[config.mk]
export PLATFORM = ihp-sg13g2
export DESIGN_NAME = fetch_stage
export DESIGN_NICKNAME = d
export VERILOG_FILES = /design/src/rtl/cpu_pkg.sv /design/src/rtl/if_id_reg.sv /design/src/rtl/fetch_stage.sv
export SDC_FILE = /design/constraint.sdc
export NUM_CORES = 1
export LEC_CHECK = 0
export BUFFER_PORTS_ARGS = -buffer_cell sg13g2_buf_2
export CORE_MARGIN = 20
export CORE_UTILIZATION = 56
export DETAILED_ROUTE_END_ITERATION = 10
export HOLD_SLACK_MARGIN = 0.15
export PLACE_DENSITY = 0.95
export RECOVER_POWER = 25
export SETUP_SLACK_MARGIN = 0.02
export SYNTH_ARGS = -nofsm -noshare
export SYNTH_HDL_FRONTEND = slang
export SYNTH_SLANG_ARGS = --single-unit
[constraint.sdc]
create_clock -name clk -period 2.1 [get_ports clk]
set_input_delay 0.42 -clock clk [delete_from_list [all_inputs] [get_ports clk]]
set_output_delay 0.42 -clock clk [all_outputs]
set_load 0.01 [all_outputs]
[src/rtl/cpu_pkg.sv]
// -----------------------------------------------------------------------------
// cpu_pkg
// Shared definitions for the 16-bit pipelined CPU.
// Contents:
//   - Instruction and opcode widths.
//   - Default reset PC, sequential PC step and bubble encoding.
//   - Opcode constants.
//   - Fetch-stage state encoding.
//   - A helper that extracts the opcode field from an instruction word.
// The bubble encoding uses opcode 0011, which decodes to all-zero controls.
// Opcode 0000 decodes as halt, so it must never be used as a bubble.
// -----------------------------------------------------------------------------
package cpu_pkg;

   localparam int OPCODE_W = 4;
   localparam int INSTR_W  = 16;
   localparam int PC_W     = 16;

   localparam logic [INSTR_W-1:0] NOP_INSTR_DEFAULT = 16'h3000;
   localparam logic [PC_W-1:0]    RESET_PC_DEFAULT  = 16'h0000;
   localparam logic [PC_W-1:0]    PC_INC_DEFAULT    = 16'd2;

   localparam logic [OPCODE_W-1:0] OP_HALT = 4'b0000;
   localparam logic [OPCODE_W-1:0] OP_ALU  = 4'b0001;
   localparam logic [OPCODE_W-1:0] OP_ADDI = 4'b0010;
   localparam logic [OPCODE_W-1:0] OP_NOP  = 4'b0011;
   localparam logic [OPCODE_W-1:0] OP_LW   = 4'b0100;
   localparam logic [OPCODE_W-1:0] OP_SW   = 4'b0101;
   localparam logic [OPCODE_W-1:0] OP_BEQ  = 4'b0110;
   localparam logic [OPCODE_W-1:0] OP_JMP  = 4'b0111;

   typedef enum logic {
      FS_RUN    = 1'b0,
      FS_HALTED = 1'b1
   } fetch_state_t;

   // The opcode always occupies the top nibble of the instruction word.
   function automatic logic [OPCODE_W-1:0] opcode_of(input logic [INSTR_W-1:0] instr);
      return instr[INSTR_W-1 -: OPCODE_W];
   endfunction

endpackage

[src/rtl/if_id_reg.sv]
// -----------------------------------------------------------------------------
// if_id_reg
// The IF/ID pipeline register. It holds the fetched instruction, the
// PC+increment of that instruction and a valid flag.
// Ports:
//   clk        in   rising-edge clock
//   reset      in   synchronous, active-high; loads a bubble
//   load       in   capture next_instr / next_pc and mark the entry valid
//   bubble     in   load the bubble (NOP_INSTR, pc 0, valid 0); overrides load
//   next_instr in   instruction word to capture
//   next_pc    in   PC+increment to capture
//   instr      out  held instruction
//   pc         out  held PC+increment
//   valid      out  0 while a bubble is held
// When neither load nor bubble is asserted, the register holds its contents.
// -----------------------------------------------------------------------------
module if_id_reg
   import cpu_pkg::*;
#(
   parameter logic [INSTR_W-1:0] NOP_INSTR = NOP_INSTR_DEFAULT
) (
   input  logic               clk,
   input  logic               reset,
   input  logic               load,
   input  logic               bubble,
   input  logic [INSTR_W-1:0] next_instr,
   input  logic [PC_W-1:0]    next_pc,
   output logic [INSTR_W-1:0] instr,
   output logic [PC_W-1:0]    pc,
   output logic               valid
);

   // Reset and bubble both put the register into the same empty state.
   // A bubble wins over load so that a squash can never leak the
   // instruction being fetched into decode.
   always_ff @(posedge clk) begin
      if (reset || bubble) begin
         instr <= NOP_INSTR;
         pc    <= '0;
         valid <= 1'b0;
      end else if (load) begin
         instr <= next_instr;
         pc    <= next_pc;
         valid <= 1'b1;
      end
   end

endmodule

[src/rtl/fetch_stage.sv]
// -----------------------------------------------------------------------------
// fetch_stage
// Instruction-fetch stage of the 16-bit pipelined CPU. It owns the PC,
// drives the instruction memory and loads the IF/ID register. It also holds
// a RUN/HALTED state machine: a halt instruction in ID freezes fetch until
// reset.
// Ports:
//   clk           in   rising-edge clock
//   reset         in   synchronous, active-high
//   stall         in   hold PC and IF/ID (load-use hazard)
//   halt          in   halt instruction is in ID
//   if_flush      in   squash the instruction being fetched
//   pc_op         in   redirect the PC this cycle
//   b_jmp         in   redirect source: 1 = branch_target, 0 = jump_target
//   branch_target in   resolved branch address
//   jump_target   in   jump address
//   imem_addr     out  instruction memory address (equals pc)
//   imem_rdata    in   instruction word at imem_addr, same cycle
//   if_id_instr   out  IF/ID instruction
//   if_id_pc      out  IF/ID PC+PC_INC
//   if_id_valid   out  0 while IF/ID holds a bubble
//   id_opcode     out  opcode field of if_id_instr
//   halted        out  1 while in HALTED
// Optional build macro FETCH_PERF_CNT_EN adds these outputs:
//   fetch_count   out  number of normal IF/ID loads (16-bit, wraps)
//   bubble_count  out  number of bubbles inserted by halt, pc_op or if_flush
// -----------------------------------------------------------------------------
module fetch_stage
   import cpu_pkg::*;
#(
   parameter logic [PC_W-1:0]    RESET_PC  = RESET_PC_DEFAULT,
   parameter logic [PC_W-1:0]    PC_INC    = PC_INC_DEFAULT,
   parameter logic [INSTR_W-1:0] NOP_INSTR = NOP_INSTR_DEFAULT
) (
   input  logic                clk,
   input  logic                reset,
   input  logic                stall,
   input  logic                halt,
   input  logic                if_flush,
   input  logic                pc_op,
   input  logic                b_jmp,
   input  logic [PC_W-1:0]     branch_target,
   input  logic [PC_W-1:0]     jump_target,
   output logic [PC_W-1:0]     imem_addr,
   input  logic [INSTR_W-1:0]  imem_rdata,
   output logic [INSTR_W-1:0]  if_id_instr,
   output logic [PC_W-1:0]     if_id_pc,
   output logic                if_id_valid,
   output logic [OPCODE_W-1:0] id_opcode,
   output logic                halted
`ifdef FETCH_PERF_CNT_EN
   ,
   output logic [15:0]         fetch_count,
   output logic [15:0]         bubble_count
`endif
);

   fetch_state_t    state;
   fetch_state_t    state_next;
   logic [PC_W-1:0] pc;
   logic [PC_W-1:0] pc_next;
   logic [PC_W-1:0] pc_plus;
   logic            load_if_id;
   logic            bubble_if_id;

   // The sequential PC wraps modulo 2^16 with no overflow indication.
   assign pc_plus   = pc + PC_INC;
   assign imem_addr = pc;

   // State and PC register. Reset has absolute priority over every other
   // input, including while halted.
   always_ff @(posedge clk) begin
      if (reset) begin
         state <= FS_RUN;
         pc    <= RESET_PC;
      end else begin
         state <= state_next;
         pc    <= pc_next;
      end
   end

   // Next-state, next-PC and IF/ID control.
   // The order of the RUN branches sets the per-cycle priority:
   // halt, redirect, flush, stall, then normal fetch. A redirect deliberately
   // beats stall, because the instruction that stall would protect is
   // being squashed anyway.
   // HALTED ignores every input and keeps loading bubbles. This keeps
   // the halt opcode from reaching decode again.
   always_comb begin
      state_next   = state;
      pc_next      = pc;
      load_if_id   = 1'b0;
      bubble_if_id = 1'b0;
      unique case (state)
         FS_RUN: begin
            if (halt) begin
               state_next   = FS_HALTED;
               bubble_if_id = 1'b1;
            end else if (pc_op) begin
               pc_next      = b_jmp ? branch_target : jump_target;
               bubble_if_id = 1'b1;
            end else if (if_flush) begin
               pc_next      = pc_plus;
               bubble_if_id = 1'b1;
            end else if (!stall) begin
               pc_next      = pc_plus;
               load_if_id   = 1'b1;
            end
         end
         FS_HALTED: begin
            bubble_if_id = 1'b1;
         end
      endcase
   end

   if_id_reg #(
      .NOP_INSTR (NOP_INSTR)
   ) u_if_id_reg (
      .clk        (clk),
      .reset      (reset),
      .load       (load_if_id),
      .bubble     (bubble_if_id),
      .next_instr (imem_rdata),
      .next_pc    (pc_plus),
      .instr      (if_id_instr),
      .pc         (if_id_pc),
      .valid      (if_id_valid)
   );

   assign id_opcode = opcode_of(if_id_instr);
   assign halted    = (state == FS_HALTED);

`ifdef FETCH_PERF_CNT_EN
   // Performance counters. Bubbles that HALTED keeps reloading are not
   // counted, so both counters freeze once the core has halted.
   always_ff @(posedge clk) begin
      if (reset) begin
         fetch_count  <= '0;
         bubble_count <= '0;
      end else begin
         if (load_if_id) begin
            fetch_count <= fetch_count + 16'd1;
         end
         if (bubble_if_id && (state == FS_RUN)) begin
            bubble_count <= bubble_count + 16'd1;
         end
      end
   end
`endif

endmodule
==> results.md, run 1 <==
* Outcome: finished clean
* Post-Route WL at 11.7 mm
* CP startpoint kind: flop
* Clk_skew at 7.81 ps
* Psw at 0.000328 W
* Setup CP Type: reg -> reg
* Required time worst endpoint at 2210 ps
* RSZ-0062 raised after global routing: false
* CTS Buffer Depth at 2
* DIE AREA at 18,500 sq um
* DRT iter0 DRCs at 201
* Sw Ratio at 17.3%
* Largest net degree at the start of global routing at 9
* DRC Markers at 0
* # IOs at 109
* Largest family of logic cells by synthesized area: simple AND/OR/NAND/NOR gates
* Max-fanout violation count at 0
* Worst hold stages at 2
* Final Cycle Share at 73.1%
* Drt pass-1 iters at 5
* Synth unique cells at 30
* TritonCTS clock tree: done
* Util after Layout at 76.1%
* Gate power share at 10.3%
* CTS-repair resized insts at 0
* Power Density at 287 nW/um^2
* IO buf count at 108
* Post-synthesis sequential area ratio at 47.5%
* Synth area leaders: dfrbpq_1 47%, mux2_1 7.0%, a21oi_1 6.0%, nor2_1 5.6%, o21ai_1 4.0%
* Final hold slack at 304 ps
* Metal4 wire length at 427 um
* Max FO, Critical Path at 8
* Tightest Pin Transition at 434 ps
* Syn_area_per_cell at 15.9 sq um
* CP Capture Type: flop
* Ant. Diodes at 0
* Vias per cell at 5.60
* Area grow syn2layout at 27.7%
* Detailed-route via count at 2,778
* CTS buffer count at 9
* Gpl congestion at 0.569
* Fmax at 0.652 GHz
* Cells on worst reg2reg path at 6
* Clock-pin slew on the worst setup and hold paths at 50 ps
* Initial Util at 59.6%
* Top FF cell, synth: dfrbpq_1
* Dominant cell type by area after synthesis: dfrbpq_1
* Proportion of netlist area held by the largest area contributor at 47.5%
* Final hold viol count at 0
* Flop pwr share at 69.8%
* Fin Setup TNS at 0 ps
* Metal3 WL post-DR at 5.18 mm
* Share of post-route cells with drive strength above 1 at 19.2%
* # setup viols final at 0
* Grt total ovfl at 0
* Multiplexer area fraction after synthesis at 7.03%
* Die width at 136 um
* Post-CTS setup buffers at 0
* Clock root buffer: buf_4
* Clock Latency Late Sink at 230 ps
* Complex-gate fraction of the synthesized area at 15.0%
* Metal2 WL at 6.10 mm
* Syn Std Cell Area at 5160 sq um
* Nets at 547
* Num Clock Sinks at 50
* Die Y at 136 um
* Worst EP arrival at 1650 ps
* Gr usage total at 8.83%
* Internal at 0.00156 W
* Max IR drop VDD at 3.90 mV
* Htree depth at 3
* First-pass GRT wire length at 17.9 mm
* Number of max-cap violations at 0
* Dpl hpwl at 9.78 mm
* Static Leak at 160 nW
* Clock share of power at 19.9%
* Hold Buf Count CTS at 0
* # rows at 24
* Core box area at 8670 sq um
* Max-slew violation count at 0
* Worst Hold Class: reg -> reg
* Post-route ant nets at 0
* Tap cells at 0
* Post-route minimum period at 1530 ps
* Post-synthesis xor/xnor area fraction at 3.66%
* Post-synthesis simple-gate area fraction at 21.0%
* Antenna violations before repair at 0
* Placed instance count at 481
* Max-slew headroom at 82.7%
* Synthesis-stage register bit count at 50
* Synth Instances at 324
* Fin cells at 496
* Vias in the first global route at 2,692
* Wire per inst at 23.7 um
* Yosys warnings at 1
## stage by stage
step | instance area [sq um] | total power [W] | setup slack (ps)
2_1_floorplan | 5520 | 0.00145 | 815
4_1_cts | 6640 | 0.00190 | 591
3_5_place_dp | 6480 | 0.00153 | 599
3_3_place_gp | 6480 | 0.00152 | 675
5_1_grt | 6590 | 0.00196 | 445
6_report | 6590 | 0.00189 | 566
## cell usage after synthesis, types with 6 or more instances
| cell type | n |
|---|---|
| buf_1 | 26 |
| and2_1 | 6 |
| nor2_1 | 40 |
| nor3_1 | 13 |
| mux2_1 | 20 |
| nand2_1 | 10 |
| nand2b_1 | 10 |
| inv_1 | 10 |
| nor2b_1 | 22 |
| a21oi_1 | 34 |
| a22oi_1 | 11 |
| o21ai_1 | 23 |
| dfrbpq_1 | 50 |
| xnor2_1 | 8 |
## critical path: stages (launching register included)
cell and delay (ps):
dfrbpq_1 280, nand4_1 410, buf_1 220, nor2_1 170, xnor2_1 120, o21ai_1 100, nor2b_1 110
## routing by layer
metal   global-route usage (%)  share of wire [%]  vias to the layer above
Metal1                       -                  -                     1438
Metal2                    23.3                 52                     1231
Metal5                       0               0.21                        -
Metal4                       0                3.6                        4
Metal3                    13.2                 44                      105
## power by group through the flow
| stage | clock network (W) | registers, W | logic [W] |
|---|---|---|---|
| 2_1_floorplan | 0 | 0.00134 | 0.000115 |
| 6_report | 0.000377 | 0.00132 | 0.000195 |
| 3_5_place_dp | 0 | 0.00134 | 0.000192 |
| 4_1_cts | 0.000390 | 0.00132 | 0.000193 |
| 3_3_place_gp | 0 | 0.00134 | 0.000186 |
| 5_1_grt | 0.000420 | 0.00132 | 0.000215 |
## kinds of logic (layout without fill, tap and decap cells)
group           after synthesis  after routing
compound gates               78             78
other cells                   1             50
buf+inv                      41            164
xor+xnor                     13             13
flops                        50             50
simple gates                121            121
mux                          20             20
## worst paths after layout
check / from / endpoint / slack (ps)
setup reg to reg: imem_addr[1] / u_if_id_reg.pc[7] / 570
setup / recovery: imem_addr[1] / u_if_id_reg.pc[7] / 570
hold reg to reg: u_if_id_reg.valid / u_if_id_reg.valid / 300
hold / removal: u_if_id_reg.valid / u_if_id_reg.valid / 300
## state kept, by name, summed over array words and instances, names as in the netlist
register and flops:
u_if_id_reg.valid 1, u_if_id_reg.instr 16, imem_addr 16, u_if_id_reg.pc 16, halted 1
## cells in the final DEF (no fill, tap or decap)
| cell | Yosys | final |
|---|---|---|
| buf_4 | 2 | 9 |
| o21ai_1 | 23 | 23 |
| nand3b_1 | 1 | 1 |
| nand2_1 | 10 | 10 |
| buf_2 | 3 | 82 |
| or4_1 | 1 | 1 |
| xor2_1 | 5 | 5 |
| and2_1 | 6 | 6 |
| a221oi_1 | 4 | 4 |
| a21oi_1 | 34 | 34 |
| nand3_1 | 2 | 2 |
| mux2_1 | 20 | 20 |
| a21o_1 | 5 | 5 |
| nor4_2 | 3 | 3 |
| inv_1 | 10 | 16 |
| nor2_1 | 40 | 40 |
| a21oi_2 | 1 | 1 |
| nand4_1 | 4 | 4 |
| and4_1 | 1 | 1 |
| buf_1 | 26 | 57 |
| xnor2_1 | 8 | 8 |
| dfrbpq_1 | 50 | 50 |
| nand2b_1 | 10 | 10 |
| nor4_1 | 4 | 4 |
| nor3_1 | 13 | 13 |
| tiehi | 1 | 50 |
| and3_1 | 2 | 2 |
| a22oi_1 | 11 | 11 |
| or2_1 | 2 | 2 |
| nor2b_1 | 22 | 22 |
## cell type report
cell class | count | area [sq um]
inverters | 10 | 54.4
flip-flops and latches | 50 | 2450
fillers | 407 | 2070
repair buffers | 139 | 1160
tie cells | 50 | 363
clock inverters | 6 | 32.7
multi-input cells | 232 | 2410
clock buffers | 9 | 131
Power figures use the tool's default switching activity.
==> inputs of run 2 (changes only) <==
Settings changed: CORE_UTILIZATION 56 to 52, PLACE_DENSITY 0.95 to 0.9.
Clock period 2.1 ns to 1.5 ns, I/O delays scaled along.
==> run 2 against run 1 <==
Register-to-register slack got worse by 410 ps. Clock skew increased by 2.2 ps. Critical path depth is 1 higher. Critical endpoint is now u_if_id_reg.pc[10].
==> results.md, run 2 (synthesis results as in run 1) <==
* TritonCTS clock tree: done (unchanged)
* # setup viols final at 0 (unchanged)
* Nets at 550 (was 547)
* DRT iter0 DRCs at 156 (was 201)
* Max FO, Critical Path at 8 (unchanged)
* Static Leak at 211 nW (was 160 nW)
* Max IR drop VDD at 5.29 mV (was 3.90 mV)
* Vias in the first global route at 2,760 (was 2,692)
* Fmax at 0.744 GHz (was 0.652 GHz)
* Wire per inst at 23.9 um (was 23.7 um)
* DIE AREA at 19,500 sq um (was 18,500 sq um)
* Clk_skew at 9.99 ps (was 7.81 ps)
* Most frequent cells in the layout: 85 x buf_2, 57 x buf_1, 50 x dfrbpq_1, 50 x tiehi, 40 x nor2_1 (was 82 x buf_2, 57 x buf_1, 50 x dfrbpq_1, 50 x tiehi, 40 x nor2_1)
* Largest net degree at the start of global routing at 9 (unchanged)
* Final Cycle Share at 89.5% (was 73.1%)
* Max-slew violation count at 0 (unchanged)
* Worst Hold Class: in -> reg (was reg -> reg)
* Num Clock Sinks at 50 (unchanged)
* Dpl hpwl at 10.0 mm (was 9.78 mm)
* Hold Buf Count CTS at 0 (unchanged)
* # rows at 25 (was 24)
* Gpl congestion at 0.576 (was 0.569)
* Worst EP arrival at 1450 ps (was 1650 ps)
* Core box area at 9390 sq um (was 8670 sq um)
* Die Y at 140 um (was 136 um)
* # IOs at 109 (unchanged)
* Clock-pin slew on the worst setup and hold paths at 50 ps (about the same)
* Post-CTS setup buffers at 0 (unchanged)
* Power Density at 402 nW/um^2 (was 287 nW/um^2)
* Gr usage total at 8.30% (was 8.83%)
* Clock root buffer: buf_4 (unchanged)
* CP startpoint kind: flop (unchanged)
* Util after Layout at 70.5% (was 76.1%)
* Number of max-cap violations at 0 (unchanged)
* First-pass GRT wire length at 18.2 mm (was 17.9 mm)
* CTS buffer count at 9 (unchanged)
* Max-fanout violation count at 0 (unchanged)
* Tap cells at 0 (unchanged)
* IO buf count at 108 (unchanged)
* Area grow syn2layout at 28.3% (was 27.7%)
* Outcome: finished clean (unchanged)
* Post-route minimum period at 1340 ps (was 1530 ps)
* CP Capture Type: flop (unchanged)
* Post-Route WL at 11.9 mm (was 11.7 mm)
* Vias per cell at 5.46 (was 5.60)
* Setup CP Type: reg -> reg (unchanged)
* Drt pass-1 iters at 4 (was 5)
* Tightest Pin Transition at 382 ps (was 434 ps)
* Required time worst endpoint at 1610 ps (was 2210 ps)
* Initial Util at 55.0% (was 59.6%)
* Post-route ant nets at 0 (unchanged)
* Max-slew headroom at 84.7% (was 82.7%)
* Clock Latency Late Sink at 230 ps (about the same)
* Fin Setup TNS at 0 ps (unchanged)
* Ant. Diodes at 0 (unchanged)
* CTS-repair resized insts at 0 (unchanged)
* DRC Markers at 0 (unchanged)
* Detailed-route via count at 2,725 (was 2,778)
* Share of post-route cells with drive strength above 1 at 19.6% (was 19.2%)
* CTS Buffer Depth at 2 (unchanged)
* Grt total ovfl at 0 (unchanged)
* RSZ-0062 raised after global routing: false (unchanged)
* Fill cells at 449 (was 407)
* Most common cell after layout, fill and taps aside: buf_2 (unchanged)
* Htree depth at 3 (unchanged)
* Final hold viol count at 0 (unchanged)
* Antenna violations before repair at 0 (unchanged)
* Die width at 140 um (was 136 um)
[run 2: changes by cell type in the layout (fill, tap and decap cells not counted)]
cell / previous run / this run
buf_2: 82 / 85
[run 2: power by group]
group	switching [W]	internal [W]
registers	0.0000241	0.00182
logic	0.000143	0.000134
clock network	0.000300	0.000234
[run 2: area by class of cell]
cell class              instances  area, sq um  share of cell area, %
clock buffers                   9          131                   1.97
repair buffers                142         1180                   17.9
inverters                      10         54.4                  0.822
clock inverters                 6         32.7                  0.493
multi-input cells             232         2410                   36.3
flip-flops and latches         50         2450                   37.0
tie cells                      50          363                   5.48
[run 2: worst max-delay path, cell delays in order (launching register included)]
cell and delay (ps):
dfrbpq_1 260, nand4_1 130, buf_1 190, buf_1 160, nor3_1 210, xor2_1 160, o21ai_1 70, nor2_1 50
[run 2: path summary, 6_finish.rpt]
check | from | endpoint | slack (ps) | cells after the start
worst max register to register | imem_addr[3] | u_if_id_reg.pc[10] | 160 | 7
worst min register to register | u_if_id_reg.valid | u_if_id_reg.valid | 310 | 2
worst min-delay path | reset | imem_addr[12] | 240 | 2
worst max-delay path | imem_addr[3] | u_if_id_reg.pc[10] | 160 | 7
[run 2: routing by layer]
metal / vias to the layer above / global-route usage (%) / share of wire (%) / wire (um)
Metal5: - / 0 / 0 / 0
Metal4: 0 / 0.168 / 4.5 / 541
Metal3: 97 / 12.8 / 45 / 5320
Metal2: 1180 / 21.4 / 51 / 6040
Metal1: 1448 / - / - / -
[run 2: stage by stage]
stage	hold slack, ps	cells	area, sq um	setup WS, ps	total power, W
after floorplan	295	373	5520	310	0.00204
after global placement	284	484	6500	262	0.00214
after detailed placement	292	484	6500	193	0.00215
after CTS	230	499	6670	175	0.00268
after global routing	232	499	6620	59.1	0.00274
final	245	499	6620	157	0.00266
